===== config.mk =====
export PLATFORM = asap7
export DESIGN_NAME = sr_meas_ctrl
export DESIGN_NICKNAME = d
export VERILOG_FILES = /design/src/rtl/sr_meas_ctrl.sv
export SDC_FILE = /design/constraint.sdc
export NUM_CORES = 1
export LEC_CHECK = 0
export ABC_AREA = 1
export ABC_CLOCK_PERIOD_IN_PS = 400
export BUFFER_PORTS_ARGS = -buffer_cell BUFx2_ASAP7_75t_R
export CAP_MARGIN = 10
export CORE_MARGIN = 1
export CORE_UTILIZATION = 40
export CORNER = BC
export CTS_CLUSTER_SIZE = 40
export DETAILED_ROUTE_END_ITERATION = 6
export GPL_TIMING_DRIVEN = 0
export PLACE_DENSITY_LB_ADDON = 0.25
export SYNTH_ARGS = -nofsm -noshare
export SYNTH_HDL_FRONTEND = slang
export SYNTH_SLANG_ARGS = --single-unit

===== constraint.sdc =====
# times in ps, capacitances in fF
create_clock -name clk -period 400 [get_ports clk]
set_input_delay 80 -clock clk [delete_from_list [all_inputs] [get_ports clk]]
set_output_delay 80 -clock clk [all_outputs]
set_load 1 [all_outputs]

===== src/rtl/sr_meas_ctrl.sv =====
// rtl/sr_meas_ctrl.sv - ultrasonic ranging sensor trigger/echo measurement controller
//
// Ports:
//   clk       system clock, rising edge
//   reset     asynchronous active-high reset
//   start     single-measurement request (honoured in IDLE only)
//   cont      continuous mode: re-trigger after every holdoff while high
//   sr_echo   sensor echo, asynchronous to clk
//   sr_trig   sensor trigger pulse, TRIG_CYCLES wide
//   meas_en   high while an echo is being timed
//   busy      high in every state except IDLE
//   dist_cnt  last valid echo width in clk cycles
//   valid     one-cycle strobe, dist_cnt updated
//   timeout   one-cycle strobe, measurement aborted
module sr_meas_ctrl #(
    parameter int TRIG_CYCLES    = 10,
    parameter int TIMEOUT_CYCLES = 38000,
    parameter int HOLDOFF_CYCLES = 60000,
    parameter int CNT_W          = 16
) (
    input  logic             clk,
    input  logic             reset,
    input  logic             start,
    input  logic             cont,
    input  logic             sr_echo,
    output logic             sr_trig,
    output logic             meas_en,
    output logic             busy,
    output logic [CNT_W-1:0] dist_cnt,
    output logic             valid,
    output logic             timeout
);

    // Terminal counts: each phase ends on the cycle that would make the
    // counter reach its limit, so the phase lasts exactly that many cycles.
    localparam logic [CNT_W-1:0] TRIG_LAST = CNT_W'(TRIG_CYCLES - 1);
    localparam logic [CNT_W-1:0] TO_LAST   = CNT_W'(TIMEOUT_CYCLES - 1);
    localparam logic [CNT_W-1:0] HOLD_LAST = CNT_W'(HOLDOFF_CYCLES - 1);
    localparam logic [CNT_W-1:0] CNT_ONE   = CNT_W'(1);

    typedef enum logic [2:0] {
        IDLE,
        TRIG,
        WAIT_ECHO,
        MEASURE,
        HOLDOFF
    } state_t;

    state_t           state;
    logic [CNT_W-1:0] cnt;
    logic             echo_meta;
    logic             echo_s;
    logic             echo_prev;

    always_ff @(posedge clk or posedge reset) begin
        if (reset) begin
            echo_meta <= 1'b0;
            echo_s    <= 1'b0;
            echo_prev <= 1'b0;
        end else begin
            echo_meta <= sr_echo;
            echo_s    <= echo_meta;
            echo_prev <= echo_s;
        end
    end

    // Outputs are assigned together with the state they belong to, so each
    // one is a flop that already reflects the state being entered.
    always_ff @(posedge clk or posedge reset) begin
        if (reset) begin
            state    <= IDLE;
            cnt      <= '0;
            sr_trig  <= 1'b0;
            meas_en  <= 1'b0;
            busy     <= 1'b0;
            dist_cnt <= '0;
            valid    <= 1'b0;
            timeout  <= 1'b0;
        end else begin
            valid   <= 1'b0;
            timeout <= 1'b0;
            case (state)
                IDLE: begin
                    if (start || cont) begin
                        state   <= TRIG;
                        cnt     <= '0;
                        sr_trig <= 1'b1;
                        busy    <= 1'b1;
                    end
                end
                TRIG: begin
                    if (cnt == TRIG_LAST) begin
                        state   <= WAIT_ECHO;
                        cnt     <= '0;
                        sr_trig <= 1'b0;
                    end else begin
                        cnt <= cnt + CNT_ONE;
                    end
                end
                WAIT_ECHO: begin
                    // Only a genuine 0->1 transition counts; an echo that is
                    // already high on entry has echo_prev=1 and is ignored.
                    if (echo_s && !echo_prev) begin
                        state   <= MEASURE;
                        cnt     <= CNT_ONE;
                        meas_en <= 1'b1;
                    end else if (cnt == TO_LAST) begin
                        state   <= HOLDOFF;
                        cnt     <= '0;
                        timeout <= 1'b1;
                    end else begin
                        cnt <= cnt + CNT_ONE;
                    end
                end
                MEASURE: begin
                    // cnt holds the number of high samples seen so far.
                    if (!echo_s) begin
                        state    <= HOLDOFF;
                        cnt      <= '0;
                        meas_en  <= 1'b0;
                        dist_cnt <= cnt;
                        valid    <= 1'b1;
                    end else if (cnt == TO_LAST) begin
                        state   <= HOLDOFF;
                        cnt     <= '0;
                        meas_en <= 1'b0;
                        timeout <= 1'b1;
                    end else begin
                        cnt <= cnt + CNT_ONE;
                    end
                end
                HOLDOFF: begin
                    if (cnt == HOLD_LAST) begin
                        cnt <= '0;
                        if (cont) begin
                            state   <= TRIG;
                            sr_trig <= 1'b1;
                        end else begin
                            state <= IDLE;
                            busy  <= 1'b0;
                        end
                    end else begin
                        cnt <= cnt + CNT_ONE;
                    end
                end
                default: begin
                    state   <= IDLE;
                    cnt     <= '0;
                    sr_trig <= 1'b0;
                    meas_en <= 1'b0;
                    busy    <= 1'b0;
                end
            endcase
        end
    end

endmodule


# After elaboration in Yosys (flattened, before gate mapping)
# Cells that the tools add are included.
[totals]
reg_bits = 43
latchBits = 0
mem_bits_rw = 0
romBits = 0
in_bits = 5
output_inout_bits = 21
word_cells = 75
n_memories = 0
[classes]
add_sub_neg = 1
n_mul = 0
div_mod_pow = 0
order_cmp = 0
eq_ne = 14
n_shift = 0
muxes = 33
bitwise = 4
reduce_logical = 12
[op_table]
columns = ["operator", "count"]
rows = [
  ["$mux 16", 6],
  ["$pmux 16 s5", 1],
  ["$eq 16x16->1 const B", 2],
  ["$mux 3", 6],
  ["$add 16x1->16 const B", 1],
  ["$eq 16x4->1 const B", 1],
  ["$mux 1", 15],
  ["$pmux 3 s5", 1],
  ["$ne 2x2->1 const B", 6],
  ["$eq 3x2->1 const B", 2],
  ["$pmux 1 s3", 2],
  ["$reduce_and 3->1", 2],
  ["$reduce_or 3->1", 2],
  ["$reduce_and 5->1", 1],
  ["$not 1->1", 4],
  ["$pmux 1 s4", 1],
  ["$reduce_and 4->1", 1],
  ["$eq 3x1->1 const B", 1],
  ["$eq 3x3->1 const B", 1],
  ["$logic_not 3->1", 1],
  ["$ne 3x3->1 const B", 1],
  ["$pmux 1 s2", 1],
  ["$reduce_and 2->1", 1],
  ["$reduce_or 2->1", 1],
  ["other kinds (3)", 3],
]

# Logic depth before layout (Yosys ltp)
# Gate-level depths: netlist (run 1).
[depth]
word_depth = 4
depth_mapped = 10
ltp_nobuf = 8

# Worst setup path after synthesis (run 1)
# OpenSTA, ideal clock, no wires.
[synth_path]
kind = "register -> register"
from = "register cnt[9]"
to = "register cnt[10]"
setup_ps = 14.8
arrival_ps = 191.1
required_ps = 385.2
setup_slack_ps = 194.1
path_stages_with_launch = 10
path_buffers = 1
synth_period_minus_slack_ps = 205.9
cell_sequence = "DFFASRHQNx1 -> INVx2 -> NAND2x1 -> NOR2x1 -> NAND2x2 -> OAI21x1 -> NAND3x2 -> AOI21x1 -> BUFx12f -> NOR2x2"
[synth_between]
elab_chain_len = 4
elab_cells_between_ends = 10
cone_classes = "add/sub (1); eq/ne (3); mux (6)"
[synth_rtl]
columns = ["item", "line", "text"]
rows = [
  ["start, declared", "50", "logic [CNT_W-1:0] cnt;"],
  ["start signal, assigned", "97", "cnt <= cnt + CNT_ONE;"],
  ["start signal, assigned", "112", "cnt <= cnt + CNT_ONE;"],
  ["start signal, assigned", "129", "cnt <= cnt + CNT_ONE;"],
  ["$add 16x1->16 / $eq 16x16->1 (equally long branches)", "n/a", ""],
  ["$mux 16", "107, 123", ""],
  ["$mux 16, on equally long branches", "117, 103", ""],
  ["$pmux 16 s5 (*)", "82", "case (state)"],
]
# Every way passes the cells marked *; elsewhere a longest branch is shown, timed or not.
# A chain may end at the register's enable or synchronous reset.

# Worst setup path after layout (run 1)
[layout_path]
from = "register cnt[9]"
to = "register cnt[2]"
[layout_between]
elab_chain_len = 4
elab_cells_between_ends = 9
cone_classes = "eq/ne (3); mux (6)"
[layout_rtl]
columns = ["item", "line"]
rows = [
  ["$eq 16x16->1", "107, 123"],
  ["$mux 16", "107, 123"],
  ["$mux 16, on equally long branches", "117, 103"],
  ["$pmux 16 s5 (*)", "82"],
]
# Marked as above.

==> results of run 1 <==
[synth_stat cells, types with 2 or more instances]
cell         count  area (um^2)
NOR2x2          11         1.60
INVx1           56         2.45
NOR2x1          51         4.46
AO21x1          21         1.84
OA21x2           5        0.510
AND3x1          14         1.22
NAND2x1         46         4.02
AND4x1           2        0.204
XOR2x2           9         1.44
BUFx6f           4        0.583
DFFASRHQNx1     43         16.3
OAI21x1         14         1.63
INVx2            2        0.117
OR3x1            3        0.262
AOI21x1          4        0.467
NAND2x2          3        0.437
AND2x2           7        0.612
NOR3x1           3        0.481
BUFx3            2        0.175
BUFx2            3        0.219
[registers in the layout (all words and copies together), names as in the netlist]
name       cells
echo_meta      1
busy           1
meas_en        1
timeout        1
dist_cnt      16
echo_s         1
echo_prev      1
sr_trig        1
cnt           16
valid          1
state          3
[routing by layer]
| metal | wire length, um | track usage | vias to the layer above |
|---|---|---|---|
| M4 | 37 | 0.0144 | 22 |
| M1 | - | - | 1048 |
| M2 | 281 | 0.134 | 1409 |
| M3 | 345 | 0.125 | 93 |
| M7 | 0 | 0 | - |
| M5 | 17 | 0.0152 | 0 |
| M6 | 0 | 0 | 0 |
[layout make-up]
cell class / count / area, um^2
Buffer: 11 / 1.36
Tie cell: 43 / 1.88
Inverter: 60 / 2.73
Tap cell: 72 / 2.10
Clock inverter: 2 / 0.175
Multi-Input combinational cell: 198 / 20.1
Clock buffer: 6 / 0.598
Fill cell: 546 / 49.6
Timing Repair Buffer: 27 / 2.32
Sequential cell: 43 / 16.3
[worst max-delay path, delay by kind of cell (launching register included)]
| family | cells | cell delay, ps |
|---|---|---|
| flip-flops | 1 | 67 |
| AND/OR/NAND/NOR | 5 | 64 |
| AO/OA/AOI/OAI | 2 | 41 |
| buffers and inverters | 2 | 40 |
[kinds of logic after synthesis]
group	synth area share
simple gates	0.342
other cells	0.00108
flops	0.403
buf+inv	0.101
compound gates	0.113
xor+xnor	0.0396
[through the flow]
stage          std cells  total power, mW  worst slack [ps]
2_1_floorplan        355            0.113               194
3_3_place_gp         452            0.115               158
3_5_place_dp         454            0.116               159
4_1_cts              462            0.210               165
5_1_grt              462            0.216               154
6_report             462            0.208               163
[placed cells by master, fill, tap and decap left out, types with 2 or more instances in the layout]
cell type    instances
BUFx3                2
INVx2                2
OAI21x1             14
NOR2x2              11
NAND2x2              3
NAND2x1             46
OR3x1                3
AOI21x1              4
INVx1               56
AND3x1              14
AND2x2               7
AO21x1              21
NOR3x1               3
INVx3                2
NOR2x1              51
AND4x1               2
XOR2x2               9
BUFx2               33
BUFx12f              2
BUFx6f               4
OA21x2               5
DFFASRHQNx1         43
BUFx12               2
TIEHIx1             43
[worst paths after layout]
kind / startpoint / endpoint / slack [ps] / cells past startpoint
worst min-delay path: echo_meta$_DFF_PP0_ / echo_s$_DFF_PP0_ / 32 / 1
max in group asynchronous: reset / state[0]$_DFFE_PP0P_ / 306 / 3
worst max register to register: cnt[9]$_DFFE_PP0P_ / cnt[2]$_DFFE_PP0P_ / 163 / 9
min in group asynchronous: reset / timeout$_DFF_PP0_ / 42 / 2
worst max-delay path: cnt[9]$_DFFE_PP0P_ / cnt[2]$_DFFE_PP0P_ / 163 / 9
worst min register to register: echo_meta$_DFF_PP0_ / echo_s$_DFF_PP0_ / 32 / 1
[where the power goes]
group / total, mW / switching, mW / leakage [nW] / internal (mW)
Combinational: 0.0111 / 0.00828 / 21.8 / 0.00278
Clock: 0.0947 / 0.0569 / 0.576 / 0.0378
Sequential: 0.102 / 0.000231 / 4.64 / 0.102
==> flow_metrics.py, run 1 <==
metrics = {
    "status": {
        "status": "completed",
    },
    "detailed_routing": {
        "detail_route.first_pass.iterations": 2,
        "vias": 2572,
        "drt_iter0_drc": 39,
        "vias_per_cell": 5.57,
        "wl_per_cell_um": 1.48,
        "drc_errors": 0,
        "postRouteAntennaNets": 0,
        "wirelength_um": 682,
    },
    "synth": {
        "synth_flop_cell": "DFFASRHQNx1",
        "ys_seq_area_frac": 0.403,
        "synthesis.area_um2": 40.5,
        "synth-seq-cells": 43,
        "synthCells": 313,
        "synth.distinct_cells": 30,
        "avgSynthCellArea_um2": 0.129,
        "yosysWarnings": 1,
        "synth-async-reset-ratio": 1.00,
    },
    "floorplan": {
        "die_y_um": 12.1,
        "design.core.area_um2": 97.1,
        "io_pins": 26,
        "die_x_um": 12.1,
        "dieArea_um2": 145,
        "rows": 36,
        "initial_core_util": 0.417,
    },
    "cts": {
        "post-cts-setup-buffers": 0,
        "cts_hold_buf": 0,
        "htree_levels": 2,
        "cts.clk_slew.worst_paths_ps": 30,
        "cts_made_buffers": 5,
        "cts_root_buf": "BUFx2",
        "max-clock-path-buffers": 2,
        "cts_tree": "done",
        "cts-resized-gates": 0,
        "insertion_delay_ps": 42,
        "cts.sinks": 43,
    },
    "critical_path": {
        "critPathLaunchType": "flip-flop",
        "path_cells": "INVx2 -> NAND2x1 -> NOR2x1 -> NAND2x2 -> OAI21x1 -> NAND3x2 -> AOI21x1 -> BUFx12f -> NOR2x2",
        "cp.arrival_ps": 266,
        "cp_max_fo": 10,
        "critPathMaxStageDelay_ps": 67,
        "cpMaxStageDelayCell": "DFFASRHQNx1",
        "crit_type": "flip-flop to flip-flop",
        "end_kind": "flip-flop",
        "crit_required_ps": 428,
    },
    "finish": {
        "drive_gt1_frac": 0.223,
        "fin_area_um2": 47.5,
        "finalNetCount": 394,
        "fin_util": 0.489,
        "n_antenna_cell": 0,
        "area_growth_pct": 17.4,
    },
    "pwr": {
        "total_leakage_power_nw": 27.0,
        "powerDensity_mw_per_mm2": 4370,
        "irDropWorstVdd_v": 0.00187,
    },
    "sta": {
        "rsz0062_at_grt": "no",
        "holdWs_ps": 31.6,
        "fin_crit_sh": 0.593,
        "worstMarginPinSlew_ps": 56.4,
        "hold_viol": 0,
        "skew_ps": 5.09,
        "slew_headroom": 0.824,
        "setup_tns_ps": 0,
        "slew_viol_final": 0,
        "period_needed_ps": 237,
        "max_freq_mhz": 4210,
        "finalSetupViolations": 0,
    },
    "global_routing": {
        "grt_first_pass_wirelength_um": 1140,
        "grt_pass1_vias": 2478,
        "grt-ovfl-total": 0,
        "grt_max_degree": 23,
        "grtUsageTotal": 0.0595,
    },
    "place": {
        "hpwl_um": 562,
        "gp_congestion": 0.561,
        "placed_cell_area_um2": 46.7,
        "io_buffer_count": 25,
    },
    "min_path": {
        "hold_class": "flip-flop to flip-flop",
    },
    "flow_run": {
        "max-cap-violations": 0,
    },
}
No activity file was read; power rests on OpenSTA's default activity.
==> inputs of run 2 (changes only) <==
ABC_CLOCK_PERIOD_IN_PS = 235   (was 400)
clock period = 235 ps   (was 400 ps; I/O delays follow)
==> flow_metrics.py, run 2 (synthesis gave the netlist of run 1 again) <==
metrics = {
    "place": {
        "gp_congestion": 0.561,
        "io_buffer_count": 25,
        "placed_cell_area_um2": 46.7,
        "hpwl_um": 562,
    },
    "finish": {
        "multi_input_area_um2": 20.1,
        "layout_common_cells": "INVx1 (56), NOR2x1 (51), NAND2x1 (46)",
        "n_antenna_cell": 0,
        "area.sequential_um2": 16.3,
        "top_regs": "cnt: 16 flops, dist_cnt: 16 flops, state: 3 flops",
        "final_common_cell": "INVx1",
        "area_growth_pct": 18.8,
        "fin_area_um2": 48.1,
        "drive_gt1_frac": 0.235,
        "finalNetCount": 400,
        "nFillCells": 552,
    },
    "detailed_routing": {
        "route.m3.wl_um": 344,
        "vias_per_cell": 5.51,
        "postRouteAntennaNets": 0,
        "wl_m4_um": 36,
        "m2Wirelength_um": 281,
        "drc_errors": 0,
        "vias": 2579,
        "wirelength_um": 681,
        "detail_route.first_pass.iterations": 3,
        "drt_iter0_drc": 45,
        "wl_per_cell_um": 1.46,
    },
    "sta": {
        "hold_viol": 0,
        "slew_viol_final": 0,
        "skew_ps": 5.08,
        "finalSetupViolations": 0,
        "period_needed_ps": 221,
        "fin_crit_sh": 0.941,
        "max_freq_mhz": 4520,
        "setup_tns_ps": 0,
        "rsz0062_at_grt": "no",
        "slew_headroom": 0.842,
        "worstMarginPinSlew_ps": 50.6,
    },
    "critical_path": {
        "critPathLaunchType": "flip-flop",
        "crit_required_ps": 263,
        "cp.arrival_ps": 249,
        "cp_max_fo": 10,
        "end_kind": "flip-flop",
        "r2r.worst_path.cells": 9,
        "crit_type": "flip-flop to flip-flop",
    },
    "pwr": {
        "powerDensity_mw_per_mm2": 7340,
        "total_leakage_power_nw": 27.9,
        "irDropWorstVdd_v": 0.00318,
    },
    "flow_run": {
        "max-cap-violations": 0,
    },
    "status": {
        "status": "completed",
    },
    "cts": {
        "cts-resized-gates": 0,
        "cts.sinks": 43,
        "cts.clk_slew.worst_paths_ps": 32,
        "cts_root_buf": "BUFx2",
        "insertion_delay_ps": 42,
        "max-clock-path-buffers": 2,
        "htree_levels": 2,
        "cts_tree": "done",
        "cts_made_buffers": 5,
    },
    "global_routing": {
        "grt_pass1_vias": 2478,
        "grt-ovfl-total": 0,
        "grtUsageTotal": 0.0595,
        "grt_first_pass_wirelength_um": 1140,
        "grt_max_degree": 23,
    },
    "floorplan": {
        "die_x_um": 12.1,
        "initial_core_util": 0.417,
        "rows": 36,
        "design.core.area_um2": 97.1,
        "dieArea_um2": 145,
        "die_y_um": 12.1,
        "io_pins": 26,
    },
    "min_path": {
        "hold_class": "input port to asynchronous set/reset pin",
    },
}
==> run 2: cell types whose count changed in the layout (fill, tap and decap cells not counted) <==
cell,before,now
BUFx3,2,6
BUFx2,33,34
BUFx6f,4,5
==> run 2: path summary, 6_finish.rpt <==
kind | startpoint | endpoint | slack [ps]
min in group clk | sr_echo | echo_meta$_DFF_PP0_ | 14
max in group asynchronous | reset | cnt[10]$_DFFE_PP0P_ | 174
hold reg to reg | echo_meta$_DFF_PP0_ | echo_s$_DFF_PP0_ | 32
hold / removal | reset | timeout$_DFF_PP0_ | 10
setup reg to reg | cnt[3]$_DFFE_PP0P_ | cnt[2]$_DFFE_PP0P_ | 14
setup / recovery | cnt[3]$_DFFE_PP0P_ | cnt[2]$_DFFE_PP0P_ | 14
==> run 2: metal layers <==
layer / GRT usage / vias to the layer above / part of all wire
M6: 0 / 0 / 0
M3: 0.125 / 85 / 0.51
M4: 0.0144 / 22 / 0.053
M2: 0.134 / 1412 / 0.41
M5: 0.0152 / 0 / 0.026
M1: - / 1060 / -
M7: 0 / - / 0
==> run 2: area by class of cell <==
cell class              instances  share of cell area
multi-input cells             198               0.417
flip-flops and latches         43               0.339
repair buffers                 33              0.0600
inverters                      60              0.0567
well taps                      72              0.0437
tie cells                      43              0.0391
plain buffers                  11              0.0282
clock buffers                   6              0.0124
clock inverters                 2             0.00364
==> run 2: critical path, cell delays in order (launching register included) <==
cell and delay, ps:
DFFASRHQNx1 62, INVx1 16, NAND2x1 12, NOR2x1 9, NAND2x1 12, OAI21x1 17, NAND3x2 19, AOI21x1 17
BUFx12f 21, NOR2x2 9
==> run 2: through the flow <==
stage	total power, mW	setup WS [ps]	utilization	hold WS [ps]	cells
6_report	0.353	13.9	0.495	10.2	468
5_1_grt	0.367	4.58	0.495	8.10	468
4_1_cts	0.358	0.234	0.489	0.825	462
3_5_place_dp	0.198	5.54	0.481	31.3	454
3_3_place_gp	0.195	6.16	0.476	30.9	452
2_1_floorplan	0.192	29.1	-	30.8	355
==> run 2: power breakdown <==
group / internal [mW] / switching [mW]
Clock: 0.0642 / 0.0957
Sequential: 0.173 / 0.000396
Combinational: 0.00501 / 0.0141
Total: 0.243 / 0.110
==> run 2: what timing repair did <==
item,CTS,global route
hold buffers,0,1
setup buffers,0,5
endpoints found under the hold margin,0,1
endpoints found under the setup margin,0,10
==> inputs of run 3 (changes only) <==
BUFFER_PORTS_ARGS = -buffer_cell BUFx3_ASAP7_75t_R   (was -buffer_cell BUFx2_ASAP7_75t_R)
==> flow_metrics.py, run 3 (synthesis gave the netlist of run 1 again) <==
metrics = {
    "floorplan": {
        "design.core.area_um2": 97.1,
        "rows": 36,
        "initial_core_util": 0.417,
        "dieArea_um2": 145,
        "die_y_um": 12.1,
        "die_x_um": 12.1,
        "io_pins": 26,
    },
    "critical_path": {
        "cpMaxStageDelayCell": "DFFASRHQNx1",
        "path_cells": "INVx2 -> NAND2x1 -> NOR2x1 -> NAND2x2 -> OAI21x1 -> NAND3x2 -> AOI21x1 -> BUFx12f -> NOR2x2",
        "crit_required_ps": 263,
        "cp.arrival_ps": 249,
        "cp_max_fo": 10,
        "critPathLaunchType": "flip-flop",
        "crit_type": "flip-flop to flip-flop",
        "end_kind": "flip-flop",
        "critPathMaxStageDelay_ps": 61,
    },
    "cts": {
        "cts_root_buf": "BUFx2",
        "cts_made_buffers": 5,
        "max-clock-path-buffers": 2,
        "htree_levels": 2,
        "cts.sinks": 43,
        "cts.clk_slew.worst_paths_ps": 31,
        "insertion_delay_ps": 43,
        "cts_tree": "done",
    },
    "place": {
        "place_ws_ps": 6.75,
        "gp_congestion": 0.559,
        "placed_cell_area_um2": 47.1,
        "hpwl_um": 566,
        "io_buffer_count": 25,
        "post-place-cells": 454,
    },
    "global_routing": {
        "grt_first_pass_wirelength_um": 1180,
        "grt-ovfl-total": 0,
        "grt_max_degree": 23,
        "grtUsageTotal": 0.0610,
        "grt_pass1_vias": 2508,
    },
    "detailed_routing": {
        "vias_per_cell": 5.55,
        "detail_route.first_pass.iterations": 3,
        "vias": 2610,
        "drc_errors": 0,
        "drt_iter0_drc": 29,
        "wirelength_um": 697,
        "postRouteAntennaNets": 0,
        "wl_per_cell_um": 1.48,
    },
    "flow_run": {
        "max-cap-violations": 0,
    },
    "sta": {
        "setup_tns_ps": 0,
        "slew_viol_final": 0,
        "holdWs_ps": 11.7,
        "rsz0062_at_grt": "no",
        "slew_headroom": 0.808,
        "finalSetupViolations": 0,
        "worst_slack_ps": 14.1,
        "max_freq_mhz": 4530,
        "worstMarginPinSlew_ps": 61.6,
        "period_needed_ps": 221,
        "skew_ps": 6.23,
        "hold_viol": 0,
        "fin_crit_sh": 0.940,
    },
    "pwr": {
        "total_power_mw": 0.328,
        "irDropWorstVdd_v": 0.00291,
        "total_leakage_power_nw": 28.6,
        "powerDensity_mw_per_mm2": 6790,
    },
    "finish": {
        "finalNetCount": 402,
        "nFillCells": 556,
        "top_regs": "cnt: 16 flops, dist_cnt: 16 flops, state: 3 flops",
        "area_growth_pct": 19.5,
        "fin_util": 0.498,
        "drive_gt1_frac": 0.241,
        "final_common_cell": "INVx1",
        "fin_area_um2": 48.4,
        "area.sequential_um2": 16.3,
        "n_antenna_cell": 0,
        "fin_cells": 470,
        "layout_common_cells": "INVx1 (55), NOR2x1 (51), NAND2x1 (46)",
        "multi_input_area_um2": 20.1,
    },
    "min_path": {
        "hold_class": "input port to asynchronous set/reset pin",
    },
    "status": {
        "status": "completed",
    },
}
-- run 3: worst paths after layout --
check | endpoint | cells after the start | startpoint | slack, ps
worst max-delay path | cnt[2]$_DFFE_PP0P_ | 9 | cnt[9]$_DFFE_PP0P_ | 14
worst min-delay path | echo_prev$_DFF_PP0_ | 2 | reset | 12
worst max register to register | cnt[2]$_DFFE_PP0P_ | 9 | cnt[9]$_DFFE_PP0P_ | 14
worst min register to register | echo_s$_DFF_PP0_ | 1 | echo_meta$_DFF_PP0_ | 28
max in group asynchronous | cnt[10]$_DFFE_PP0P_ | 3 | reset | 171
min in group clk | echo_meta$_DFF_PP0_ | 2 | sr_echo | 13
-- run 3: what timing repair did --
item,in CTS,in global routing
gates resized for setup,0,1
hold buffers,0,1
hold endpoints to repair,0,1
setup buffers,0,7
setup endpoints to repair,0,10
-- run 3: report_power, final --
part | internal, mW | switching [mW]
clock | 0.0370 | 0.0981
sequential | 0.173 | 0.000392
combinational | 0.00534 | 0.0142
-- run 3: layout make-up --
type	count	area share
timing repair buffer	35	0.0690
multi-input combinational	198	0.415
inverter	60	0.0567
clock inverter	3	0.00482
clock buffer	5	0.00753
tie	43	0.0389
buffer	11	0.0280
tap	72	0.0434
sequential	43	0.337
-- run 3: critical path: cells and delay by family, from the launching register on --
family	cells	cell delay [ps]
simple gates	5	64
buf+inv	2	37
compound gates	2	36
flops	1	61
-- run 3: routing by layer --
| layer | track usage | routed length [um] | share of wire | vias to the layer above |
|---|---|---|---|---|
| M7 | 0 | 0 | 0 | - |
| M6 | 0 | 0 | 0 | 0 |
| M5 | 0.0143 | 17 | 0.024 | 0 |
| M4 | 0.0155 | 39 | 0.056 | 22 |
| M3 | 0.128 | 353 | 0.51 | 104 |
| M2 | 0.138 | 286 | 0.41 | 1420 |
| M1 | - | - | - | 1064 |
